$ cat src/rtl/vga_vsync_gen.sv
// Vertical timing stage of the VGA controller: tracks the line counter from the
// upstream line tick and registers sync, display-enable and pixel coordinates.
module vga_vsync_gen #(
  parameter int H_VIS   = 640,
  parameter int H_FP    = 16,
  parameter int H_SYNC  = 96,
  parameter int V_VIS   = 480,
  parameter int V_FP    = 10,
  parameter int V_SYNC  = 2,
  parameter int V_TOTAL = 525
) (
  input  logic        clk,
  input  logic        rst,
  input  logic [12:0] hcount,
  input  logic        enable_vsync,
  output logic        hsync_n,
  output logic        vsync_n,
  output logic        video_on,
  output logic [9:0]  pixel_x,
  output logic [9:0]  pixel_y,
  output logic        frame_start
);

  // Horizontal bounds kept at the full 13-bit width of hcount so that counts
  // beyond 1023 never alias back into the visible or sync windows.
  localparam logic [12:0] H_VIS_W   = 13'(H_VIS);
  localparam logic [12:0] HS_START  = 13'(H_VIS + H_FP);
  localparam logic [12:0] HS_END    = 13'(H_VIS + H_FP + H_SYNC - 1);
  localparam logic [9:0]  V_VIS_W   = 10'(V_VIS);
  localparam logic [9:0]  VS_START  = 10'(V_VIS + V_FP);
  localparam logic [9:0]  VS_END    = 10'(V_VIS + V_FP + V_SYNC - 1);
  localparam logic [9:0]  V_LAST    = 10'(V_TOTAL - 1);

  typedef enum logic {
    UNSYNC = 1'b0,
    SYNC   = 1'b1
  } state_t;

  state_t     state, state_nxt;
  logic [9:0] vline, vline_nxt;
  logic [9:0] veff_p0;
  logic       hs_act_p0, vs_act_p0, vis_p0;

  // State and line counter registers.
  always_ff @(posedge clk) begin
    if (rst) begin
      state <= UNSYNC;
      vline <= '0;
    end else begin
      state <= state_nxt;
      vline <= vline_nxt;
    end
  end

  // Next state and next line: the first tick locks onto line 0, later ticks advance and wrap.
  always_comb begin
    state_nxt = state;
    vline_nxt = vline;
    case (state)
      UNSYNC: begin
        if (enable_vsync) begin
          state_nxt = SYNC;
          vline_nxt = '0;
        end
      end
      SYNC: begin
        if (enable_vsync) begin
          vline_nxt = (vline == V_LAST) ? 10'd0 : vline + 10'd1;
        end
      end
      default: begin
        state_nxt = UNSYNC;
        vline_nxt = '0;
      end
    endcase
  end

  // Stage p0: timing terms from the current pixel; on a tick cycle the pixel at
  // hcount==0 already belongs to the new line, so the next line value is used.
  always_comb begin
    veff_p0   = enable_vsync ? vline_nxt : vline;
    hs_act_p0 = (hcount >= HS_START) && (hcount <= HS_END);
    vs_act_p0 = (veff_p0 >= VS_START) && (veff_p0 <= VS_END);
    vis_p0    = (hcount < H_VIS_W) && (veff_p0 < V_VIS_W);
  end

  // Stage p1: output register, idle until the block has locked onto a line tick.
  always_ff @(posedge clk) begin
    if (rst || (state_nxt != SYNC)) begin
      hsync_n     <= 1'b1;
      vsync_n     <= 1'b1;
      video_on    <= 1'b0;
      pixel_x     <= '0;
      pixel_y     <= '0;
      frame_start <= 1'b0;
    end else begin
      hsync_n     <= !hs_act_p0;
      vsync_n     <= !vs_act_p0;
      video_on    <= vis_p0;
      pixel_x     <= vis_p0 ? hcount[9:0] : 10'd0;
      pixel_y     <= vis_p0 ? veff_p0 : 10'd0;
      frame_start <= enable_vsync && (veff_p0 == 10'd0);
    end
  end

endmodule

$ cat config.mk
export PLATFORM = ihp-sg13g2
export DESIGN_NAME = vga_vsync_gen
export DESIGN_NICKNAME = d
export VERILOG_FILES = /design/src/rtl/vga_vsync_gen.sv
export SDC_FILE = /design/constraint.sdc
export NUM_CORES = 1
export LEC_CHECK = 0
export BUFFER_PORTS_ARGS = -buffer_cell sg13g2_buf_2
export CORE_UTILIZATION = 54
export DETAILED_ROUTE_END_ITERATION = 7
export PLACE_DENSITY = 0.89
export SYNTH_ARGS = -nofsm -noshare
export SYNTH_HDL_FRONTEND = slang
export SYNTH_SLANG_ARGS = --single-unit
$ cat constraint.sdc
create_clock -name clk -period 2 [get_ports clk]
set_clock_uncertainty 0.1 [all_clocks]
set_input_delay 0.4 -clock clk [delete_from_list [all_inputs] [get_ports clk]]
set_output_delay 0.4 -clock clk [all_outputs]
set_load 0.01 [all_outputs]
# [Yosys cells after proc, flatten, opt, wreduce, memory -nomap -nowiden]
# Cells that the tools add are included.
[totals] regBits=35 input_bits=16 out_inout_bits=24 word_cells=35
[classes] addsub=1 order_cmp=6 n_eq_ne=1 muxes=7 n_bitwise=3 n_reduce_logical=9
[op_table] operator="10-bit two-way mux" count=4
[op_table] operator="10-bit case mux with 2 select lines" count=1
[op_table] operator="13-bit by 10-bit >= comparator with 1-bit output (second input constant)" count=1
[op_table] operator="13-bit by 10-bit less-or-equal comparator with 1-bit output (second input constant)" count=1
[op_table] operator="13-bit by 10-bit < comparator with 1-bit output (second input constant)" count=1
[op_table] operator="10-bit by 1-bit adder with 10-bit output (second input constant)" count=1
[op_table] operator="10-bit equality test (second input constant)" count=1
[op_table] operator="10-bit by 9-bit >= comparator with 1-bit output (second input constant)" count=1
[op_table] operator="10-bit by 9-bit less-or-equal comparator with 1-bit output (second input constant)" count=1
[op_table] operator="10-bit logical NOT" count=1
[op_table] operator="10-bit by 9-bit < comparator with 1-bit output (second input constant)" count=1
[op_table] operator="1-bit logical AND" count=4
[op_table] operator="1-bit inverter" count=3
[op_table] operator="1-bit logical NOT" count=2
[op_table] operator="1-bit two-way mux" count=2
[op_table] operator="2-bit OR reduction" count=1
[op_table] operator="1-bit logical OR" count=1

# [Longest topological paths before layout]
# Gate-level depths: netlist of the first run.
[depth] word_depth=9 mapped_depth=8 mapped_depth_nobuf=5

# [Worst setup path before layout of the first run]
# No wires, ideal clock.
[synth_timing] kind="input -> register" startpoint="in enable_vsync" endpoint="reg pixel_y[6]" setup_ps=123 t_arrival_ps=1261 required_ps=1777 path_slack_ps=516 cell_stages=7 path_buffers=2 cell_sequence="buf_1 > nand2_1 > o21ai_1 > a221oi_1 > a221oi_1 > buf_4 > nor2b_2"
[synth_between] elab_chain_cells=7 elab_cells_between_ends=12 cone_classes="order compare (1); mux (6); bitwise (2); reduce/logical (3)"
[synth_rtl] item="start, declared" line="15" text="input logic enable_vsync,"
[synth_rtl] item="10-bit two-way mux, on equally long branches" line="67, 61"
[synth_rtl] item="10-bit case mux with 2 select lines" line="59" text="case (state)"
[synth_rtl] item="10-bit two-way mux" line="81" text="veff_p0 = enable_vsync ? vline_nxt : vline;"
[synth_rtl] item="10-bit by 9-bit < comparator with 1-bit output" line="84" text="vis_p0 = (hcount < H_VIS_W) && (veff_p0 < V_VIS_W);"
[synth_rtl] item="1-bit logical AND" line="84"
[synth_rtl] item="1-bit inverter (no source line)"
[synth_rtl] item="2-bit OR reduction (no source line)"
[synth_rtl] item="end signal, assigned" line="101" text="pixel_y <= vis_p0 ? veff_p0 : 10'd0;"
[synth_rtl] item="end, declared" line="20" text="output logic [9:0] pixel_y,"
# Several ways; a longest one is shown, not always the timed one.
# A chain may end at the register's enable or synchronous reset.

# [Worst setup path in the final report of the first run]
[layout_timing] startpoint="reg vline[0]" endpoint="reg pixel_y[8]"
[layout_between] elab_chain_cells=9 elab_cells_between_ends=11 cone_classes="add/sub (1); order compare (1); eq/ne (1); mux (5); bitwise (1); reduce/logical (2)"
[layout_rtl] item="start, declared" line="40" text="logic [9:0] vline, vline_nxt;"
[layout_rtl] item="start signal, assigned" line="51" text="vline <= vline_nxt;"
[layout_rtl] item="10-bit by 1-bit adder with 10-bit output / 10-bit equality test (equally long branches)" line="68" text="vline_nxt = (vline == V_LAST) ? 10'd0 : vline + 10'd1;"
[layout_rtl] item="10-bit two-way mux" line="68"
[layout_rtl] item="10-bit two-way mux" line="67" text="if (enable_vsync) begin"
[layout_rtl] item="10-bit case mux with 2 select lines" line="59"
[layout_rtl] item="10-bit two-way mux (*)" line="81"
[layout_rtl] item="10-bit by 9-bit < comparator with 1-bit output" line="84"
[layout_rtl] item="1-bit logical AND" line="84"
[layout_rtl] item="1-bit inverter (no source line)"
[layout_rtl] item="2-bit OR reduction (no source line)"
# Every way passes the cells marked *; elsewhere a longest branch is shown, timed or not.

==> results.txt, run 1 <==
- The synthesized design contains 35 register bits.
- Across the VDD grid, the largest voltage drop is 2.53 mV.
* Max-slew violation count: 0
- Cell internal power was estimated by the tool at 1.14 mW.
* Core Footprint: 5410 sq um
* Post-DP HPWL: 4.19 mm
* Net switching power: 195 uW
- For this design the top-level I/O count stands at 40.
- Post-synthesis instance area: 3120 sq um
- The tree built by TritonCTS fans out to 35 sinks.
- Hold timing on the final database bottoms out at a slack of 0.226 ns.
- Average detailed-routed wire length per instance: 20.1 microns
- Clock period minus worst slack: 1.74 ns
- At the later pin of the worst-skew pair, clock insertion delay measures 0.22 ns.
- The tool flagged a number of max-cap violations equal to 0.
- The via count of the first global-routing pass came to 1324.
- At the worst endpoint, the required time is 2.00 ns.
- Final setup violating endpoints: 0
- Number of vias after detailed routing: 1372
* Antenna violations before repair: 0
- Type of destination of the critical path: register
- Timing would allow up to 573 MHz.
- Share of total power in combinational logic: 0.039
- Result of the run: completed
* Count of buffers inserted at the top-level ports: 39
- For this run, the post-layout net count is 274.
* Die Y-Extent: 111 microns
- Register share of total power: 0.712
* Proportion of synthesized chip area in sequential cells: 0.549
- The H-tree was split into 3 levels.
- From synthesis to final layout, the design area changed by 22.5%.
- DRC: 0
- For this design, the slowest cell found on the critical path is nand4_1.
- In this run the post-CTS setup repair buffer count came out at 0.
- Number of warnings printed during yosys synthesis: 1
* Avg Vias per Cell: 5.26
- The number of clock buffers added by TritonCTS is 9.
- Synth Flop Type: dfrbpq_1
- First-pass GRT wire length: 8.43 mm
* Net switching share of the total power: 0.146
* Overflow left after global routing: 0
- Entering global routing, the biggest net connects 9 pins.
- Overall Global Routing Usage: 0.0625
- Pwr dens: 348 nW/um^2
- Crit-path max cell delay: 0.30 ns
* Die area: 12300 sq um
- For the pin with the worst max-slew slack, the measured transition is 0.285 ns.
- The pre-antenna-repair detailed-routing pass consisted of 4 iterations.
- Setup total negative slack: 0 ns
- Portion of the clock cycle consumed by the worst path in the final layout: 0.872
- Post-DRT Antenna Nets: 0
* Hold violation total from the final report: 0
* Unrepaired setup endpoints after global routing: no
- Number of gates given a new drive strength after cts: 0
* Number of diodes: 0
- After technology mapping, the gate count stands at 170.
* Clock buffer depth: 2
- CP max FO: 8
- The critical path is of the register to register type.
- In this run the worst hold path is classified as primary input to register.
* Layout cell share with drive strength beyond 1: 0.222
- Critical path arrival: 1.74 ns
- Starting density of the core: 0.577
* Number of buffers inserted for hold repair after clock tree synthesis: 0
- Clock tree from TritonCTS: built
- The first routing iteration left 123 violations.
* Number of tap cells inserted: 0
- The synthesized netlist contains 34 unique library cells.
* Remaining max-slew budget at the tightest pin: 0.886
* Cell-by-cell listing of the critical path: nand4_1, nor4_2, xor2_1, a221oi_1, buf_1, nor2b_2
- STA classifies the critical path startpoint as a register.
- Synthesized area divided by synthesized cell count: 18.4 sq um
- Clock-pin slew was measured on the worst setup and hold paths at 0.04 ns.
- After detailed routing, the total wire length is 5.24 mm.
- Lkg Pwr: 117 nW
- In this run the clock root is driven by a buf_4.
* Number of max-fanout violations in the final report: 0
* Fraction of power consumed by the clock network: 0.249
- GPL Wtd Cong: 0.466
- Horizontal die dimension: 111 microns
- After floorplanning, the core was divided into 19 placement rows.
## synth_stat cells (all sizes together), types with 2 or more instances
| master | count | area [sq um] |
|---|---|---|
| buf | 8 | 142 |
| nand2b | 2 | 18.1 |
| and2 | 23 | 209 |
| xnor2 | 2 | 29.0 |
| nor4 | 6 | 87.1 |
| nor3 | 5 | 45.4 |
| mux2 | 3 | 54.4 |
| a22oi | 2 | 21.7 |
| nand4 | 4 | 43.5 |
| dfrbpq | 35 | 1710 |
| nand3 | 8 | 72.6 |
| or4 | 2 | 30.8 |
| nand3b | 2 | 25.4 |
| a221oi | 8 | 116 |
| nor2b | 15 | 151 |
| inv | 5 | 29.0 |
| and3 | 2 | 25.4 |
| or2 | 2 | 20.0 |
| o21ai | 6 | 54.4 |
| a21oi | 2 | 18.1 |
| nor2 | 12 | 87.1 |
| nand2 | 12 | 87.1 |
## power by group through the flow
stage          combinational, mW  sequential [mW]  clock (mW)
3_5_place_dp              0.0503            0.961           0
6_report                  0.0516            0.950       0.332
3_3_place_gp              0.0494            0.961           0
2_1_floorplan             0.0317            0.960           0
4_1_cts                   0.0503            0.950       0.341
5_1_grt                   0.0591            0.949       0.368
## worst paths after layout
| kind | startpoint | end | slack, ns | cells past startpoint |
|---|---|---|---|---|
| worst max register to register | vline[0] | pixel_y[8] | 0.26 | 6 |
| worst max-delay path | vline[0] | pixel_y[8] | 0.26 | 6 |
| worst min register to register | vline[8] | pixel_y[8] | 0.36 | 2 |
| worst min-delay path | hcount[3] | pixel_x[3] | 0.23 | 2 |
## registers in the layout, summed over array words and instances (netlist names)
name,count
video_on,1
state,1
vline,10
pixel_y,10
hsync_n,1
pixel_x,10
frame_start,1
vsync_n,1
## final cells by class
| type | count | area (sq um) |
|---|---|---|
| Clock buffer | 9 | 131 |
| Clock inverter | 5 | 27.2 |
| Fill cell | 259 | 1580 |
| Inverter | 5 | 29.0 |
| Multi-Input combinational cell | 120 | 1220 |
| Sequential cell | 35 | 1710 |
| Tie cell | 36 | 261 |
| Timing Repair Buffer | 51 | 441 |
## through the flow
stage / util / power [mW] / cells / area, sq um / setup slack [ns]
3_3_place_gp: 0.678 / 1.01 / 247 / 3670 / 0.309
2_1_floorplan: - / 0.992 / 204 / 3370 / 0.516
3_5_place_dp: 0.678 / 1.01 / 247 / 3670 / 0.221
5_1_grt: 0.707 / 1.38 / 261 / 3830 / 0.100
4_1_cts: 0.707 / 1.34 / 261 / 3830 / 0.241
6_report: 0.707 / 1.33 / 261 / 3830 / 0.256
## cell usage in the layout (no fill, tap or decap), drive strengths merged, types with 3 or more instances in the layout
master,n
dfrbpq,35
o21ai,6
nor2b,15
nor4,6
nor3,5
nand3,8
mux2,3
nand2,12
buf,60
tiehi,35
nand4,4
a221oi,8
inv,10
and2,23
nor2,12
## critical path, delay by kind of cell (launching register included)
kind | cells | cell delay (ns)
compound gates | 1 | 0.29
buf+inv | 1 | 0.19
xor+xnor | 1 | 0.11
simple gates | 3 | 0.68
flops | 1 | 0.26
## routing by layer
| layer | global-route usage | vias up | routed length [microns] |
|---|---|---|---|
| Metal1 | - | 757 | - |
| Metal2 | 0.173 | 568 | 2850 |
| Metal3 | 0.0862 | 47 | 2180 |
| Metal4 | 0.00273 | 0 | 209 |
| Metal5 | 0 | - | 0 |
## cell families (layout without fill, tap and decap cells)
logic type | Yosys count | after routing | share of synthesized area
XOR/XNOR | 3 | 3 | 0.0139
buffers and inverters | 13 | 70 | 0.0546
multiplexers | 3 | 3 | 0.0174
AO/OA/AOI/OAI | 18 | 18 | 0.0673
other | 2 | 36 | 0.00465
flip-flops | 35 | 35 | 0.549
AND/OR/NAND/NOR | 96 | 96 | 0.293
Note: power is estimated with default switching activity, not from simulation.
==> run 2: changes to the inputs <==
- BUFFER_PORTS_ARGS: -buffer_cell sg13g2_buf_2 -> default
- CORE_UTILIZATION: 54 -> 61
- CTS_CLUSTER_DIAMETER: default -> 200
- DONT_BUFFER_PORTS: default -> 1
==> run 2 against run 1 <==
Routed wire length fell by 4.4%. Final cell count fell by 17%. Setup slack got worse by 0.035 ns. Via count fell by 8.4%. Sequential power barely moved. Global-route usage rose by 0.53 points. First-iteration DRC count fell by 3.3%. Register-to-register slack got worse by 0.04 ns.
==> results.txt, run 2 (same netlist as run 1, synthesis figures left out) <==
- Type of destination of the critical path: register
- The full die area is 11400 sq um (-7.9%).
- The relative slew slack came to 0.872 (-0.0141).
- Hold worst-path end: vline[9]
- TritonCTS built the clock tree.
- Number of post-CTS setup repair buffers: 0 (unchanged)
* Average detailed-routed wire length per instance: 23.1 microns (+15%)
* Setup total negative slack: 0 ns (unchanged)
- Avg Vias per Cell: 5.79 (+10%)
- Reported max-cap violation count: 0 (unchanged)
* CP max FO: 8 (unchanged)
* Core Footprint: 4830 sq um (-11%)
* Net switching share of the total power: 0.138 (-0.00872)
* Start point of the worst min-delay path: rst
- The static leakage power is 104 nW (-11%).
- Top Ports: 40 (unchanged)
- Final setup violating endpoints: 0 (unchanged)
- The share of layout cells above drive strength 1 was 0.0876 (-0.135).
- Result of the run: completed
- Clock period minus worst slack: 1.78 ns (+0.0354 ns)
- Count of buffers inserted at the top-level ports: 0 (-100%)
* Portion of the clock cycle consumed by the worst path in the final layout: 0.890 (+0.0177)
- Pwr dens: 380 nW/um^2 (+9.2%)
* Slew at the pin closest to its max-slew limit: 0.320 ns (+0.0353 ns)
* Clock Sink Count: 35 (unchanged)
* Element type at the critical path start: register
- Number of vias after detailed routing: 1257 (-8.4%)
- Overflow left after global routing: 0 (unchanged)
- The cell area after placement is 3280 sq um (-11%).
- Number of tap cells inserted: 0 (unchanged)
- The final core area utilization came to 0.711 (+0.00399).
- Starting density of the core: 0.646 (+0.0691)
* Area grow syn2layout: 10.0%
- The fraction of power consumed by sequential logic was 0.728 (+0.016).
- Die Y-Extent: 107 microns (-4.1%)
* CP max stage cell: a221oi_1
- Internal Power: 1.13 mW (-0.94%)
- The number of detailed-routing iterations run before antenna repair is 4 (unchanged).
- Worst hold path class: primary input to register
* Clock buffer depth: 2 (unchanged)
* Max rail drop VDD: 1.90 mV (-25%)
- The maximum number of pins on one net before global-route repair came to 17 (+8).
- The logic depth of the worst register-to-register path came to 6 (unchanged).
- Fraction of power consumed by the clock network: 0.250 (about the same)
- The DRC violation total after the first TritonRoute iteration is 119 (-3.3%).
* Horizontal die dimension: 107 microns (-4.1%)
* Unrepaired setup endpoints after global routing: no
* Commonest cells after routing, fill and taps aside: dfrbpq_1 (35), tiehi (35), and2_1 (23), nand2_1 (12), nor2_1 (12)
- The final number of hold-violating endpoints is 0 (unchanged).
* Standard-cell row count: 18 (-1)
- Antenna violations before repair: 0 (unchanged)
* Startpoint-to-endpoint class of the critical path: register to register
- Regs by FF count: pixel_x x10, pixel_y x10, vline x10
- Share of total power in combinational logic: 0.023 (-0.016)
- The placed wire-length estimate is 4.04 mm (-3.6%).
- The post-detailed-routing wire length is 5.01 mm (-4.4%).
- Source-to-sink clock delay at the later pin of the worst-skew pair: 0.22 ns (about the same)
* Cell-by-cell listing of the critical path: nand4_1, nor4_2, xor2_1, a221oi_1, buf_1, and2_1
- The post-CTS resize count was 0 (unchanged).
- Post-DRT Antenna Nets: 0 (unchanged)
- Critical path arrival: 1.79 ns (+0.05 ns)
- The number of H-tree levels was 3 (unchanged).
- First-pass GRT wire length: 8.00 mm (-5.1%)
- Net switching power: 180 uW (-7.8%)
- The via count of the first global-routing pass is 1238 (-6.5%).
- The antenna diode count came to 0 (unchanged).
- Max-slew violation count: 0 (unchanged)
* Worst hold path cell count: 1 (-1)
- The overall track demand over capacity in global routing is 0.0678 (+0.00528).
- The fmax is 562 MHz (-2.0%).
* Root buf cell: buf_4
* GPL Wtd Cong: 0.499 (+7.1%)
* Internal reg-to-reg setup slack: 0.22 ns (-0.04 ns)
- The clock input transition at the sequential cells of the worst setup and hold paths came to 0.04 ns (about the same).
- Final Instance Area: 3440 sq um (-10%)
* Required time of the worst setup path: 2.01 ns (about the same)
- The endpoint identified for the worst register-to-register timing path is pixel_x[1].
- Total power: 1.31 mW (-1.9%)
* Number of max-fanout violations in the final report: 0 (unchanged)
- Net count reported at finish: 230 (-16%)
- The number of buffers created by CTS was 9 (unchanged).
- Crit-path max cell delay: 0.32 ns (+0.02 ns)
- FF-to-FF Start: vline[3]
* Cell family with most CP delay: simple AND/OR/NAND/NOR gates
- Number of buffers inserted for hold repair after clock tree synthesis: 0 (unchanged)
- DRC: 0 (unchanged)
* Count of buffer and inverter cells on the critical path: 1 (unchanged)
[run 2: worst max-delay path by stage]
stage	from	endpoint	slack [ns]	depth (start not counted)
final	vline[3]	pixel_x[1]	0.22	6
after global routing	vline[3]	pixel_x[1]	0.05	6
after CTS	vline[0]	pixel_x[1]	0.24	6
after detailed placement	vline[0]	pixel_x[1]	0.26	6
after global placement	vline[0]	pixel_y[1]	0.31	6
after floorplan	enable_vsync	pixel_y[6]	0.52	7
[run 2: cell type report]
class | count | area, sq um
clock buffers | 9 | 131
clock inverters | 5 | 27.2
fillers | 209 | 1400
inverters | 5 | 29.0
multi-input cells | 120 | 1220
flip-flops and latches | 35 | 1710
tie cells | 36 | 261
repair buffers | 7 | 50.8
[run 2: per-stage QoR]
step	cells	hold WS, ns	setup slack, ns
global route	217	0.0982	0.0483
finish	217	0.124	0.221
global placement	203	0.307	0.310
floorplan	204	0.274	0.516
detailed placement	203	0.318	0.256
CTS	217	0.116	0.238
[run 2: power by group through the flow]
stage / sequential, mW / clock, mW / combinational (mW)
3_5_place_dp: 0.962 / 0 / 0.0281
4_1_cts: 0.951 / 0.342 / 0.0282
5_1_grt: 0.951 / 0.365 / 0.0344
2_1_floorplan: 0.960 / 0 / 0.0317
6_report: 0.952 / 0.327 / 0.0296
3_3_place_gp: 0.962 / 0 / 0.0275
[run 2: routing by layer]
layer	global-route usage	vias to the layer above	wire length, microns
Metal1	-	668	-
Metal2	0.190	545	2690
Metal3	0.0932	44	2130
Metal4	0.000434	0	187
Metal5	0	-	0
==> run 3: changes to the inputs <==
- CORE_ASPECT_RATIO: default -> 0.8
- SETUP_SLACK_MARGIN: default -> 0.5
==> run 3 against run 2 <==
Critical path type unchanged. Flip-flop and latch count unchanged. Clock-buffer cell count stayed put. Register-to-register slack better by 0.19 ns.
==> results.txt, run 3 (same netlist as run 1, synthesis figures left out) <==
* Routed length on Metal2: 3.18 mm (+18%)
* Clock buffer depth: 2 (unchanged)
* Required time of the worst setup path: 2.01 ns (about the same)
* Minimum hold slack: 0.126 ns (+0.00253 ns)
- Result of the run: completed
* Starting density of the core: 0.648 (+0.00195)
- Start point of the worst min-delay path: rst
- The placed wire-length estimate was 4.22 mm (+4.4%).
* Clock period minus worst slack: 1.59 ns (-0.191 ns)
- The combinational power share came to 0.026 (+0.003).
- The via count of the first global-routing pass came to 1364 (+10%).
- The final number of hold-violating endpoints came to 0 (unchanged).
* CP max FO: 5 (-3)
- Average detailed-routed wire length per instance: 24.0 microns (+4.1%)
- The most critical setup path has its startpoint at vline[0].
- The count of maximum capacitance violations came to 0 (unchanged).
- Die Y-Extent: 99.0 microns (-7.1%)
* Portion of the clock cycle consumed by the worst path in the final layout: 0.794 (-0.0957)
- Number of vias after detailed routing: 1432 (+14%)
- The slew of the pin with the lowest slew margin is 0.258 ns (-0.0620 ns).
* Antenna violations before repair: 0 (unchanged)
- The maximum number of pins on one net before global-route repair was 17 (unchanged).
- H-tree depth reported by CTS: 3 (unchanged)
* Worst hold path class: primary input to register
- Final setup violating endpoints: 0 (unchanged)
* Top Ports: 40 (unchanged)
- Among cell families on the critical path, the largest total delay comes from buffers and inverters.
- TritonCTS built the clock tree.
* Overflow left after global routing: 0 (unchanged)
* GPL Wtd Cong: 0.448 (-10%)
- Number of placed instances with taps included: 205 (+0.99%)
- The worst setup path is captured at a register.
- Minimum setup slack in the final design: 0.412 ns (+0.191 ns)
* Fin cells: 245 (+13%)
- The Metal3 layer wire length in the routed design was 2.33 mm (+9.5%).
- Unrepaired setup endpoints after global routing: yes
- Net count reported at finish: 258 (+12%)
- For this design, the slowest cell found on the critical path is dfrbpq_2.
* Final Instance Area: 3710 sq um (+7.8%)
- Layout cell share with drive strength beyond 1: 0.151 (+0.0635)
- The later-pin clock latency in the skew report is 0.22 ns (about the same).
- The startpoint identified for the worst register-to-register timing path is vline[0].
- The filler cell count is 195 (-6.7%).
- The static leakage power came to 89.8 nW (-14%).
* Number of buffers inserted for hold repair after clock tree synthesis: 0 (unchanged)
* Count of buffers inserted at the top-level ports: 0 (unchanged)
- The worst setup path is launched from a register.
- Critical path arrival: 1.60 ns (-0.19 ns)
- The tree is rooted in a buf_4.
- Startpoint-to-endpoint class of the critical path: register to register
- The net switching power was 192 uW (+6.6%).
* Overall Global Routing Usage: 0.0723 (+0.00452)
- The DRC violation total after the first TritonRoute iteration was 203 (+71%).
- Max-slew violation count: 0 (unchanged)
- Clock slew at reported path FFs: 0.04 ns (about the same)
- The count of clock tree sinks was 35 (unchanged).
- Internal Power: 1.13 mW (+0.28%)
- Number of diodes: 0 (unchanged)
* Number of max-fanout violations in the final report: 0 (unchanged)
- The final core area utilization came to 0.769 (+0.0579).
- Final wirelength: 5.89 mm (+18%)
* Placed instance area: 3290 sq um (+0.44%)
- The power density over the cells came to 357 nW/um^2 (-6.2%).
- Standard-cell row count: 16 (-2)
- Most common cell after layout, fill and taps aside: tiehi
* Total power: 1.32 mW (+1.1%)
- The fraction of power consumed by sequential logic was 0.719 (-0.009).
* Count of buffer and inverter cells on the critical path: 4 (+3)
- The number of detailed-routing iterations run before antenna repair is 4 (unchanged).
- Post-DRT Antenna Nets: 0 (unchanged)
- Core Footprint: 4820 sq um (-0.30%)
- The average vias per placed instance was 5.84 (+0.90%).
- Net switching share of the total power: 0.145 (+0.00740)
- Setup total negative slack: 0 ns (unchanged)
- Area grow syn2layout: 18.6%
- The full die area came to 11400 sq um (+0.28%).
* Cell-by-cell listing of the critical path: nand4_1, buf_4, buf_1, or3_2, a221oi_1, a221oi_1, buf_2, buf_2, and2_1
- Max rail drop VDD: 4.01 mV (+110%)
- The top cell types in the final layout, fill and taps aside, are tiehi (35), dfrbpq_1 (28), buf_1 (27), and2_1 (23), nor2_1 (12).
- The fmax came to 630 MHz (+12%).
* First-pass GRT wire length: 8.72 mm (+9.0%)
* Horizontal die dimension: 115 microns (+7.9%)
* Number of tap cells inserted: 0 (unchanged)
* Remaining max-slew budget at the tightest pin: 0.897 (+0.0247)
* Inserted Clock Buffers: 9 (unchanged)
- The power share of the clock group came to 0.255 (+0.005).
* Crit-path max cell delay: 0.21 ns (-0.11 ns)
- Detailed-routed wire length on Metal4: 367 microns (+96%)
- The largest registers in the layout are pixel_x x10, pixel_y x10, vline x10.
- DRC: 0 (unchanged)
* Post-place setup slack: 0.191 ns (-0.0649 ns)
[run 3: changes by cell type in the layout (fill, tap and decap cells not counted), sizes merged]
cell  change
buf      +28
[run 3: metal layers]
layer | part of all wire | track usage | up-vias
Metal3 | 0.40 | 0.104 | 77
Metal5 | 0.0015 | 0 | -
Metal1 | - | - | 724
Metal2 | 0.54 | 0.193 | 629
Metal4 | 0.062 | 0.00424 | 2
[run 3: area by class of cell]
cell class | count | area (sq um) | area share
clock buffer | 9 | 131 | 0.0352
clock inverter | 5 | 27.2 | 0.00734
sequential | 35 | 1730 | 0.466
inverter | 5 | 29.0 | 0.00783
tie | 36 | 261 | 0.0705
multi-input combinational | 120 | 1240 | 0.335
timing repair buffer | 35 | 288 | 0.0778
[run 3: power by group through the flow]
stage / clock network [mW] / registers, mW / logic, mW
floorplan: 0 / 0.960 / 0.0317
finish: 0.337 / 0.952 / 0.0340
detailed placement: 0 / 0.962 / 0.0282
global route: 0.378 / 0.951 / 0.0390
global placement: 0 / 0.962 / 0.0275
CTS: 0.346 / 0.951 / 0.0293
[run 3: what timing repair did]
action | in CTS | in global routing
pin swaps | 7 | 15
endpoints found under the setup margin | 22 | 22
setup buffers | 7 | 19
hold endpoints to repair | 0 | 0
resized for setup | 6 | 9
[run 3: path summary, 6_finish.rpt]
| path | to | slack (ns) | cells after the start |
|---|---|---|---|
| max | pixel_x[6] | 0.41 | 9 |
| min | vline[3] | 0.13 | 1 |
| max reg2reg | pixel_x[6] | 0.41 | 9 |
| min reg2reg | pixel_y[8] | 0.31 | 2 |
